===== config.mk =====
export PLATFORM = asap7
export DESIGN_NAME = countdown_timer
export DESIGN_NICKNAME = d
export VERILOG_FILES = /design/src/rtl/countdown_pkg.sv /design/src/rtl/countdown_timer.sv
export SDC_FILE = /design/constraint.sdc
export NUM_CORES = 1
export LEC_CHECK = 0
export BUFFER_PORTS_ARGS = -buffer_cell BUFx4_ASAP7_75t_R
export CORE_ASPECT_RATIO = 1.2
export CORE_MARGIN = 1.2
export CORE_UTILIZATION = 30
export CORNER = TC
export CTS_BUF_LIST = BUFx8_ASAP7_75t_R BUFx16f_ASAP7_75t_R
export CTS_CLUSTER_DIAMETER = 40
export DETAILED_ROUTE_END_ITERATION = 16
export GPL_TIMING_DRIVEN = 0
export HOLD_SLACK_MARGIN = 5.0
export PLACE_DENSITY = 0.54
export RECOVER_POWER = 25
export SLEW_MARGIN = 0
export SYNTH_ARGS = -nofsm -noshare
export SYNTH_HDL_FRONTEND = slang
export SYNTH_SLANG_ARGS = --single-unit

===== constraint.sdc =====
# times in ps, capacitances in fF
create_clock -name i_clk -period 418 [get_ports i_clk]
set_clock_uncertainty 15 [all_clocks]
set_input_delay 62.7 -clock i_clk [delete_from_list [all_inputs] [get_ports i_clk]]
set_output_delay 62.7 -clock i_clk [all_outputs]
set_load 10 [all_outputs]

===== src/rtl/countdown_pkg.sv =====
// countdown_pkg
// Shared declarations for the loadable countdown timer.
//   state_t : controller state. IDLE accepts loads; RUN counts down.
package countdown_pkg;

    typedef enum logic {
        IDLE = 1'b0,
        RUN  = 1'b1
    } state_t;

endpackage : countdown_pkg


===== src/rtl/countdown_timer.sv =====
// countdown_timer
// Loadable down-counter with a one-cycle terminal pulse. It supports
// one-shot or periodic (auto-reload) operation.
//
// Ports
//   i_clk          clock, rising edge
//   i_rst_n        asynchronous, active-low reset
//   i_load_valid   load request (held by producer until o_load_ready)
//   o_load_ready   high while IDLE
//   i_load_val     start value N, sampled on handshake
//   i_auto_reload  periodic mode, sampled on handshake
//   i_en           decrement enable, honoured only in RUN
//   i_abort        cancel a running countdown, honoured only in RUN
//   o_cnt          current count (registered)
//   o_busy         high while RUN
//   o_tc           registered one-cycle expiry pulse
module countdown_timer
    import countdown_pkg::*;
#(
    parameter int WIDTH = 8
) (
    input  logic             i_clk,
    input  logic             i_rst_n,
    input  logic             i_load_valid,
    output logic             o_load_ready,
    input  logic [WIDTH-1:0] i_load_val,
    input  logic             i_auto_reload,
    input  logic             i_en,
    input  logic             i_abort,
    output logic [WIDTH-1:0] o_cnt,
    output logic             o_busy,
    output logic             o_tc
);

    localparam logic [WIDTH-1:0] CNT_ZERO = '0;
    localparam logic [WIDTH-1:0] CNT_ONE  = {{(WIDTH-1){1'b0}}, 1'b1};

    state_t           state_reg,  state_next;
    logic [WIDTH-1:0] cnt_reg,    cnt_next;
    logic [WIDTH-1:0] reload_reg, reload_next;
    logic             flag_reg,   flag_next;
    logic             tc_reg,     tc_next;

    // All state lives in this single register block. The next values are
    // computed below.
    always_ff @(posedge i_clk or negedge i_rst_n) begin
        if (!i_rst_n) begin
            state_reg  <= IDLE;
            cnt_reg    <= CNT_ZERO;
            reload_reg <= CNT_ZERO;
            flag_reg   <= 1'b0;
            tc_reg     <= 1'b0;
        end else begin
            state_reg  <= state_next;
            cnt_reg    <= cnt_next;
            reload_reg <= reload_next;
            flag_reg   <= flag_next;
            tc_reg     <= tc_next;
        end
    end

    always_comb begin
        state_next  = state_reg;
        cnt_next    = cnt_reg;
        reload_next = reload_reg;
        flag_next   = flag_reg;
        tc_next     = 1'b0;

        unique case (state_reg)
            IDLE: begin
                // i_en and i_abort are ignored here. A load always wins.
                if (i_load_valid) begin
                    if (i_load_val != CNT_ZERO) begin
                        cnt_next    = i_load_val;
                        reload_next = i_load_val;
                        flag_next   = i_auto_reload;
                        state_next  = RUN;
                    end else begin
                        // A zero-length countdown expires immediately
                        // without ever entering RUN.
                        cnt_next  = CNT_ZERO;
                        flag_next = 1'b0;
                        tc_next   = 1'b1;
                    end
                end
            end
            RUN: begin
                if (i_abort) begin
                    // Abort outranks expiry, so no pulse is produced.
                    cnt_next   = CNT_ZERO;
                    state_next = IDLE;
                end else if (i_en && (cnt_reg == CNT_ONE)) begin
                    tc_next = 1'b1;
                    if (flag_reg) begin
                        cnt_next = reload_reg;
                    end else begin
                        cnt_next   = CNT_ZERO;
                        state_next = IDLE;
                    end
                end else if (i_en) begin
                    // In RUN the count is at least 1, so it cannot wrap.
                    cnt_next = cnt_reg - CNT_ONE;
                end
            end
            default: begin
                state_next = IDLE;
            end
        endcase
    end

    assign o_load_ready = (state_reg == IDLE);
    assign o_busy       = (state_reg == RUN);
    assign o_cnt        = cnt_reg;
    assign o_tc         = tc_reg;

endmodule : countdown_timer


==> metrics.txt, run 1 <==
Worst-Margin Slew=85.2 ps; pwr/cell area=11,600 nW/um^2; CP Buf/Inv Count=3; GRT Residual Overflow=0; Die H=10.9 microns; Crit path largest cell delay=62 ps; top cell type's share of synthesized area=between 30% and 40%; Setup CP Type=register to primary output; RePlAce Congestion=0.475; Worst Hold Class=input pin to async pin; main flop type after synthesis=DFFASRHQNx1; vias post-DR=between 1,000 and 1,500; Max-Cap Viols=0; DR iter-0 viols=30; Hold Buf Count CTS=0; area leader, netlist=DFFASRHQNx1; Crit-path slowest cell=DFFASRHQNx1; area growth from synthesis to layout=30.7%; Synth top cells by count=19 x DFFASRHQNx1, 17 x INVx1, 13 x AO21x1; total CTS buffers=3; Routed WL per cell=1.69 microns; Setup Viol. Count Final=0; Sequential Area=7.20 sq um; Reg clk slew, reported paths=15 ps; # rows=31; Filler Cells Inserted=312; cts repair resizes=0; worst skew pair latency=~45 ps; Data required, critical path=340 ps; DP Area=23.3 sq um; CP Max Fanout=10; Async SR Flop Fraction=100%; Yosys Warn Count=1; sequential share of the synthesized area=between 30% and 40%; IR Drop Worst-Case VDD=1.73 mV; Antenna diodes=0; vias per std cell=5.90; Synth Cell Area=18.2 sq um; CP Launch Type=register; Die ar.=104 sq um; critical path endpoint category=primary output; TritonRoute pass-1 iters=3; Synth area leaders=DFFASRHQNx1 40%, AO21x1 6.2%, NOR2x1 5.3%, INVx1 4.1%, OA22x2 4.0%; Antenna Nets Post-Route=0; CP Cell Sequence=BUFx4f -> INVx2 -> BUFx4; CTS tree=built; status=finished clean; synthesized instance count=131; layout cell share with drive strength beyond 1=a little under two fifths; Core Footprint=between 50 and 60 sq um; Tcrit/Tclk final=65.4%; cell family with most CP delay=buffers and inverters; nets@finish=192; DRT M2 WL=around 160 microns; design area=23.8 sq um; DR DRC count=0; CTS Buffer Depth=2; DR WL M3=204 microns; headroom to the max-slew limit=73.4%; drt total wl=about 400 microns; postcts setup bufs=0; Initial Util=31.0%; RSZ-0062 raised after global routing=false; H-tree depth=1; I/O pin cnt=25; maximum number of pins on one net before global-route repair=20; first-pass GRT wire length=663 microns; Post-Syn Area per Cell=0.139 sq um; Yosys reg bits=19; LEAKAGE=0.0154 uW; max-slew violations=0; Sink Count=19; Fmax=between 3 and 4 GHz; Root Driver=BUFx8; Post-Route Setup TNS=0 ps; hpwl dp=between 300 and 400 microns; number of global-route vias before repair=about 1,300; post-synth cell types=32; PortBufs=24; M4 Wirelength=23 microns; Worst EP arrival=196 ps; Multi-input gate area=9.64 sq um; Tmin final=~270 ps; final hold violation count=0; reg2reg setup slack=147 ps; Tot GR Track Use=4.94%; chip width=9.51 microns; most frequent cell after synthesis=DFFASRHQNx1
power by group:
group	internal [uW]	total [uW]	switching, uW
clock	24.9	43.2	18.3
sequential	67.1	85.8	18.7
combinational	65.7	147	81.4
per-stage QoR:
step / utilization (%) / cells / setup WS [ps] / hold slack (ps) / total power, uW
after floorplan: - / 149 / 108 / 26.5 / 201
after global placement: 39.6 / 235 / 147 / 57.9 / 234
after detailed placement: 39.6 / 235 / 146 / 58.2 / 234
after CTS: 40.5 / 239 / 144 / 9.12 / 277
after global routing: 40.5 / 239 / 138 / 14.0 / 286
final: 40.5 / 239 / 145 / 11.5 / 276
layout make-up:
type / instances / area share [%]
buffer: 4 / 1.90
clock buffer: 3 / 2.21
clock inverter: 1 / 0.184
inverter: 19 / 3.68
multi-input combinational: 88 / 40.5
sequential: 19 / 30.3
tap: 62 / 7.60
tie: 19 / 3.49
timing repair buffer: 24 / 10.2
metal layers:
layer	up-vias	part of all wire, %	track usage (%)
M1	536	-	-
M2	788	40	10.6
M3	66	51	10.2
M4	19	5.7	1.27
M5	0	3.5	1.82
M6	0	0	0
M7	-	0	0
cell usage in the layout (no fill, tap or decap), types with 2 or more instances in the layout:
cell,instances
XNOR2x2,4
OA21x2,2
NAND2x1,4
AO32x1,2
BUFx4f,2
BUFx4,23
AND3x1,5
OA222x2,3
AND4x1,6
OA22x2,5
AO22x1,3
OR4x1,2
INVx1,18
OR2x2,6
DFFASRHQNx1,19
AND2x2,7
AO21x1,13
OA211x2,3
OR3x1,3
AOI21x1,2
NOR2x1,11
BUFx2,2
BUFx8,3
TIEHIx1,19
path summary, 6_finish.rpt:
| check | start | end | cells after the start |
|---|---|---|---|
| setup / recovery | o_busy$_DFF_PN0_ | o_busy | 3 |
| setup reg to reg | o_cnt[4]$_DFFE_PN0P_ | o_cnt[1]$_DFFE_PN0P_ | 4 |
| max in group asynchronous | i_rst_n | reload_reg[4]$_DFFE_PN0P_ | 1 |
| hold reg to reg | flag_reg$_DFFE_PN0P_ | o_busy$_DFF_PN0_ | 2 |
| min in group i_clk | i_auto_reload | flag_reg$_DFFE_PN0P_ | 2 |
| hold / removal | i_rst_n | o_cnt[3]$_DFFE_PN0P_ | 1 |
worst register-to-register path: stages (launching register included):
cell and delay, ps:
DFFASRHQNx1 76, AND4x1 47, AND5x2 54, AND3x1 29, OA222x2 34
cell families (layout without fill, tap and decap cells):
group,after synthesis,after routing,synth area share (%)
and+or+nand+nor,48,48,25.5
AOI/OAI and AO/OA,36,36,23.9
other,1,19,0.240
DFF,19,19,39.6
xor gates and xnor gates,4,4,3.52
buffers and inverters,23,51,7.29
No activity file was read; power rests on OpenSTA's default activity.
==> inputs of run 2 (changes only) <==
Clock period 418 ps to 280 ps, I/O delays scaled along.
==> run 2 against run 1 <==
Final cell count up 1.7%; via count down 2.2%; worst hold slack worse by 3.1 ps; wire length up 2.5%; sequential cell count unchanged; clock-buffer cell count unchanged; critical endpoint is now o_cnt[2]$_DFFE_PN0P_; highest routed layer unchanged; register-to-register slack worse by 140 ps; largest power group unchanged.
==> metrics.txt, run 2 (synthesis results as in run 1) <==
Sink Count=19 (unchanged); worst-case reg-to-reg path depth=4 (unchanged); Post-Route Setup TNS=0 ps (unchanged); GRT Residual Overflow=0 (unchanged); Tcrit/Tclk final=96.5%; final hold violation count=0 (unchanged); max-slew violations=0 (unchanged); reg2reg setup slack=10 ps (-137 ps); Initial Util=31.0% (unchanged); pwr/cell area=17,200 nW/um^2 (+48%); CP Buf/Inv Count=0 (-3); Antenna diodes=0 (unchanged); # rows=31 (unchanged); Routed WL per cell=1.70 microns (+0.79%); Sw Share=42.8% (-0.059 points); RePlAce Congestion=0.475 (unchanged); Multi-input gate area=9.70 sq um (+0.61%); Tmin final=approximately 270 ps; worst skew pair latency=45 ps (about the same); Worst Hold Class=input pin to register; Crit path largest cell delay=74 ps (+11 ps); vias per std cell=5.67 (-3.8%); R2R Path End=o_cnt[2]$_DFFE_PN0P_; CP Max Fanout=7 (-3); CP Depth=4 (+1); combinational share of power=54.0% (+0.7 points); Fmax=3.70 GHz; TritonRoute pass-1 iters=3 (unchanged); Setup Viol. Count Final=0 (unchanged); PortBufs=24 (unchanged); H-tree depth=1 (unchanged); number of global-route vias before repair=1,385 (+3.0%); Tot GR Track Use=5.08% (+0.14 points); most frequent cells in the layout=24 x BUFx4, 19 x DFFASRHQNx1, 19 x TIEHIx1; Reg clk slew, reported paths=16 ps (about the same); Max-Cap Viols=0 (unchanged); nets@finish=196 (+2.1%); Worst EP arrival=283 ps (+88 ps); status=finished clean; Filler Cells Inserted=328 (+5.1%); Die ar.=104 sq um (unchanged); Crit-path slowest cell=DFFASRHQNx1; chip width=9.51 microns (unchanged); Root Driver=BUFx8; DR iter-0 viols=20 (-33%); I/O pin cnt=25 (unchanged); critical path endpoint category=register; CTS Buffer Depth=2 (unchanged); IR Drop Worst-Case VDD=2.80 mV (+62%); clock power share=15.6% (about the same); total CTS buffers=3 (unchanged); Internal Power=239 uW (+52%); Sequential Area=7.20 sq um (unchanged); headroom to the max-slew limit=80.1% (+6.7 points); Sequential Power Share=30.4% (-0.7 points); CP Cell Sequence=AND4x1 -> AND5x2 -> AND3x1 -> OA222x2; Post-Layout Cell Count=243 (+1.7%); area growth from synthesis to layout=33.5%; NetSw=179 uW (+51%); CP Launch Type=register; Data required, critical path=293 ps (-47 ps); Critical R2R Launch=o_cnt[5]$_DFFE_PN0P_; placed cell count=235 (unchanged); cts repair resizes=0 (unchanged); commonest non-fill, non-tap cell in the layout=BUFx4; Die H=10.9 microns (unchanged); CP Launch Point=o_cnt[5]$_DFFE_PN0P_; Core Footprint=58.8 sq um (unchanged); CTS tree=built; Worst-Margin Slew=63.8 ps (-21.3 ps); cell family with most CP delay=simple AND/OR/NAND/NOR gates; DR DRC count=0 (unchanged); maximum number of pins on one net before global-route repair=15 (-25%); LEAKAGE=0.0161 uW (+4.3%); worst setup path end=o_cnt[2]$_DFFE_PN0P_; RSZ-0062 raised after global routing=false; Setup CP Type=register to register; vias post-DR=1,378 (-2.2%); layout cell share with drive strength beyond 1=40.3% (+2.5 points); Antenna Nets Post-Route=0 (unchanged); drt total wl=413 microns (+2.5%); hpwl dp=327 microns (+2.4%); first-pass GRT wire length=670 microns (+1.1%)
run 2: what timing repair did:
item	4_1_cts	5_1_grt
hold buffers	3	0
hold endpoints to repair	19	0
setup buffers	0	1
setup endpoints to repair	0	3
run 2: worst min-delay path by stage:
stage | end | cells past startpoint | startpoint | slack [ps]
2_1_floorplan | flag_reg$_DFFE_PN0P_ | 0 | i_rst_n | 6
3_3_place_gp | o_cnt[3]$_DFFE_PN0P_ | 1 | i_rst_n | 38
3_5_place_dp | o_cnt[2]$_DFFE_PN0P_ | 1 | i_rst_n | 38
4_1_cts | flag_reg$_DFFE_PN0P_ | 2 | i_auto_reload | 9
5_1_grt | flag_reg$_DFFE_PN0P_ | 2 | i_auto_reload | 8
6_report | flag_reg$_DFFE_PN0P_ | 2 | i_auto_reload | 8
run 2: per-stage QoR:
stage	setup slack, ps	hold WS [ps]	cell area (sq um)	utilization (%)	power (uW)
detailed placement	8.79	38.4	23.4	39.9	352
finish	9.92	8.43	24.3	41.4	418
CTS	8.01	8.78	24.2	41.2	419
floorplan	-6.24	5.84	19.2	-	302
global route	2.62	7.79	24.3	41.4	433
global placement	8.32	37.7	23.4	39.9	352
run 2: layout make-up:
class                           instances  area share, %
Inverter                               19           3.78
Tap cell                               62           7.44
Multi-Input combinational cell         88           39.9
Clock buffer                            3           2.16
Buffer                                  4           2.10
Sequential cell                        19           29.6
Timing Repair Buffer                   28           11.3
Tie cell                               19           3.42
Clock inverter                          1          0.240
run 2: power by group through the flow:
stage                     sequential, uW  clock [uW]  combinational (uW)
after floorplan                      128           0                 174
after global placement               129           0                 223
after detailed placement             129           0                 223
after CTS                            128        66.7                 224
after global routing                 129        69.4                 235
final                                127        65.1                 226
run 2: routing by layer:
metal / vias to the layer above / wire (microns) / GRT usage [%] / share of wire, %
M5: 0 / 12 / 1.78 / 2.9
M4: 18 / 24 / 1.47 / 5.8
M7: - / 0 / 0 / 0
M3: 53 / 213 / 10.5 / 52
M1: 544 / - / - / -
M2: 763 / 162 / 10.9 / 39
M6: 0 / 0 / 0 / 0
run 2: worst register-to-register path, stage delays in order, from the launching register on:
cell	delay, ps
DFFASRHQNx1	74
AND4x1	47
AND5x2	54
AND3x1	30
OA222x2	34
==> inputs of run 3 (changes only) <==
Clock period 280 ps to 285 ps, I/O delays scaled along.
==> run 3 against run 2 <==
Clock-buffer cell count unchanged; largest cell class unchanged; design area decreased by 0.54%; non-clock buffer count decreased by 1; sequential share of layout area increased by 0.16 points.
==> metrics.txt, run 3 (synthesis results as in run 1) <==
Tot GR Track Use=5.00% (-0.080 points); headroom to the max-slew limit=73.0% (-7.1 points); status=finished clean; drt total wl=414 microns (+0.24%); critical path endpoint category=register; Setup CP Type=register to register; commonest non-fill, non-tap cell in the layout=BUFx4; area growth from synthesis to layout=32.7%; total CTS buffers=3 (unchanged); Sink Count=19 (unchanged); TritonRoute pass-1 iters=2 (-1); first-pass GRT wire length=660 microns (-1.5%); Antenna Nets Post-Route=0 (unchanged); post-layout util=41.1% (-0.22 points); worst-case reg-to-reg path depth=4 (unchanged); I/O pin cnt=25 (unchanged); worst skew pair latency=45 ps (about the same); CP Launch Type=register; Setup Viol. Count Final=0 (unchanged); NetSw=175 uW (-2.3%); hpwl dp=326 microns (-0.21%); Hold Path End=flag_reg$_DFFE_PN0P_; Fmax=3.68 GHz (-0.68%); R2R Path End=o_cnt[2]$_DFFE_PN0P_; postcts setup bufs=0 (unchanged); Reg clk slew, reported paths=16 ps (about the same); Internal Power=233 uW (-2.6%); Sw Share=42.9% (+0.066 points); vias post-DR=1,432 (+3.9%); max-slew violations=0 (unchanged); maximum number of pins on one net before global-route repair=20 (+5); Die ar.=104 sq um (unchanged); setup ws final=13.1 ps (+3.15 ps); GRT Residual Overflow=0 (unchanged); DR WL M3=209 microns (-1.9%); Critical R2R Launch=o_cnt[4]$_DFFE_PN0P_; Max-Cap Viols=0 (unchanged); number of global-route vias before repair=1,377 (-0.58%); Routed WL per cell=1.71 microns (+0.66%); pre-CTS WS=13.8 ps (+5.00 ps); Worst EP arrival=285 ps (about the same); DR iter-0 viols=12 (-40%); Core Footprint=58.8 sq um (unchanged); clock power share=15.4% (-0.2 points); cts repair resizes=0 (unchanged); Tmin final=272 ps (+1.85 ps); top routing layer used=M5; Die H=10.9 microns (unchanged); most frequent cells in the layout=23 x BUFx4, 19 x DFFASRHQNx1, 19 x TIEHIx1; CTS tree=built; DP Area=23.4 sq um (unchanged); Initial Util=31.0% (unchanged); combinational share of power=53.8% (-0.2 points); layout cell share with drive strength beyond 1=39.4% (-0.89 points); Data required, critical path=298 ps (+5 ps); # rows=31 (unchanged); final hold violation count=0 (unchanged); vias per std cell=5.92 (+4.3%); M4 Wirelength=31 microns (+29%); PortBufs=24 (unchanged); LEAKAGE=0.0159 uW (-1.1%); hold_sp=i_auto_reload; Worst Hold Class=input pin to register; CTS Buffer Depth=2 (unchanged); pwr/cell area=16,900 nW/um^2 (-1.9%); H-tree depth=1 (unchanged); Worst-Margin Slew=86.5 ps (+22.6 ps); WHS Path Cells=2 (unchanged); IR Drop Worst-Case VDD=2.40 mV (-15%); design area=24.2 sq um (-0.54%); Sequential Power Share=30.8% (+0.4 points); Antenna diodes=0 (unchanged); nets@finish=195 (-0.51%); RePlAce Congestion=0.477 (+0.40%); CP Max Fanout=7 (unchanged); DRT M2 WL=160 microns (-1.2%); chip width=9.51 microns (unchanged); RSZ-0062 raised after global routing=false; Tcrit/Tclk final=95.4% (-1.0 points); reg2reg setup slack=13 ps (+3 ps); Root Driver=BUFx8; DR DRC count=0 (unchanged); Filler Cells Inserted=335 (+2.1%)
run 3: changes by cell type in the layout (fill, tap and decap cells not counted):
cell,before,now
BUFx4,24,23
BUFx3,1,0
INVx1,17,18
INVx2,1,0
BUFx2,4,5
run 3: how the worst max path moves through the flow:
stage,start,to,slack (ps),depth (start not counted)
after global routing,o_cnt[4]$_DFFE_PN0P_,o_cnt[2]$_DFFE_PN0P_,6,4
after detailed placement,o_cnt[4]$_DFFE_PN0P_,o_cnt[2]$_DFFE_PN0P_,14,4
after global placement,o_cnt[4]$_DFFE_PN0P_,o_cnt[2]$_DFFE_PN0P_,15,4
after CTS,o_cnt[4]$_DFFE_PN0P_,o_cnt[2]$_DFFE_PN0P_,13,4
after floorplan,o_busy$_DFF_PN0_,o_cnt[7]$_DFFE_PN0P_,-1,5
final,o_cnt[4]$_DFFE_PN0P_,o_cnt[2]$_DFFE_PN0P_,13,4
run 3: power by group through the flow:
stage	clock network [uW]	logic (uW)	registers (uW)
floorplan	0	171	126
global placement	0	219	127
detailed placement	0	219	127
CTS	63.7	221	126
global route	65.9	228	127
finish	62.7	220	126
run 3: final cells by class:
type | instances | area (sq um) | area share, %
Buffer | 4 | 0.510 | 2.11
Clock buffer | 3 | 0.525 | 2.17
Clock inverter | 1 | 0.0437 | 0.181
Inverter | 19 | 0.919 | 3.80
Multi-Input combinational cell | 88 | 9.70 | 40.1
Sequential cell | 19 | 7.20 | 29.8
Tap cell | 62 | 1.81 | 7.48
Tie cell | 19 | 0.831 | 3.44
Timing Repair Buffer | 27 | 2.64 | 10.9
run 3: stage by stage:
stage          TNS (ps)  hold slack, ps  power, uW  instances
2_1_floorplan     -5.32            6.59        297        149
3_3_place_gp          0            38.5        345        235
3_5_place_dp          0            38.7        346        235
4_1_cts               0            9.96        410        242
5_1_grt               0            10.7        421        242
6_report              0            9.73        408        242
run 3: metal layers:
metal | global-route usage (%) | vias to the layer above
M7 | 0 | -
M1 | - | 542
M3 | 10.3 | 77
M6 | 0 | 0
M4 | 1.43 | 20
M5 | 1.51 | 0
M2 | 11.0 | 793
run 3: critical path, stage by stage, from the launching register on:
cell and delay [ps]:
DFFASRHQNx1 76, AND4x1 47, AND5x2 54, AND3x1 28, OA222x2 34
run 3: what timing repair did:
action / in CTS / in global routing
endpoints found under the setup margin: 0 / 0
hold endpoints to repair: 19 / 0
hold buffers: 3 / 0
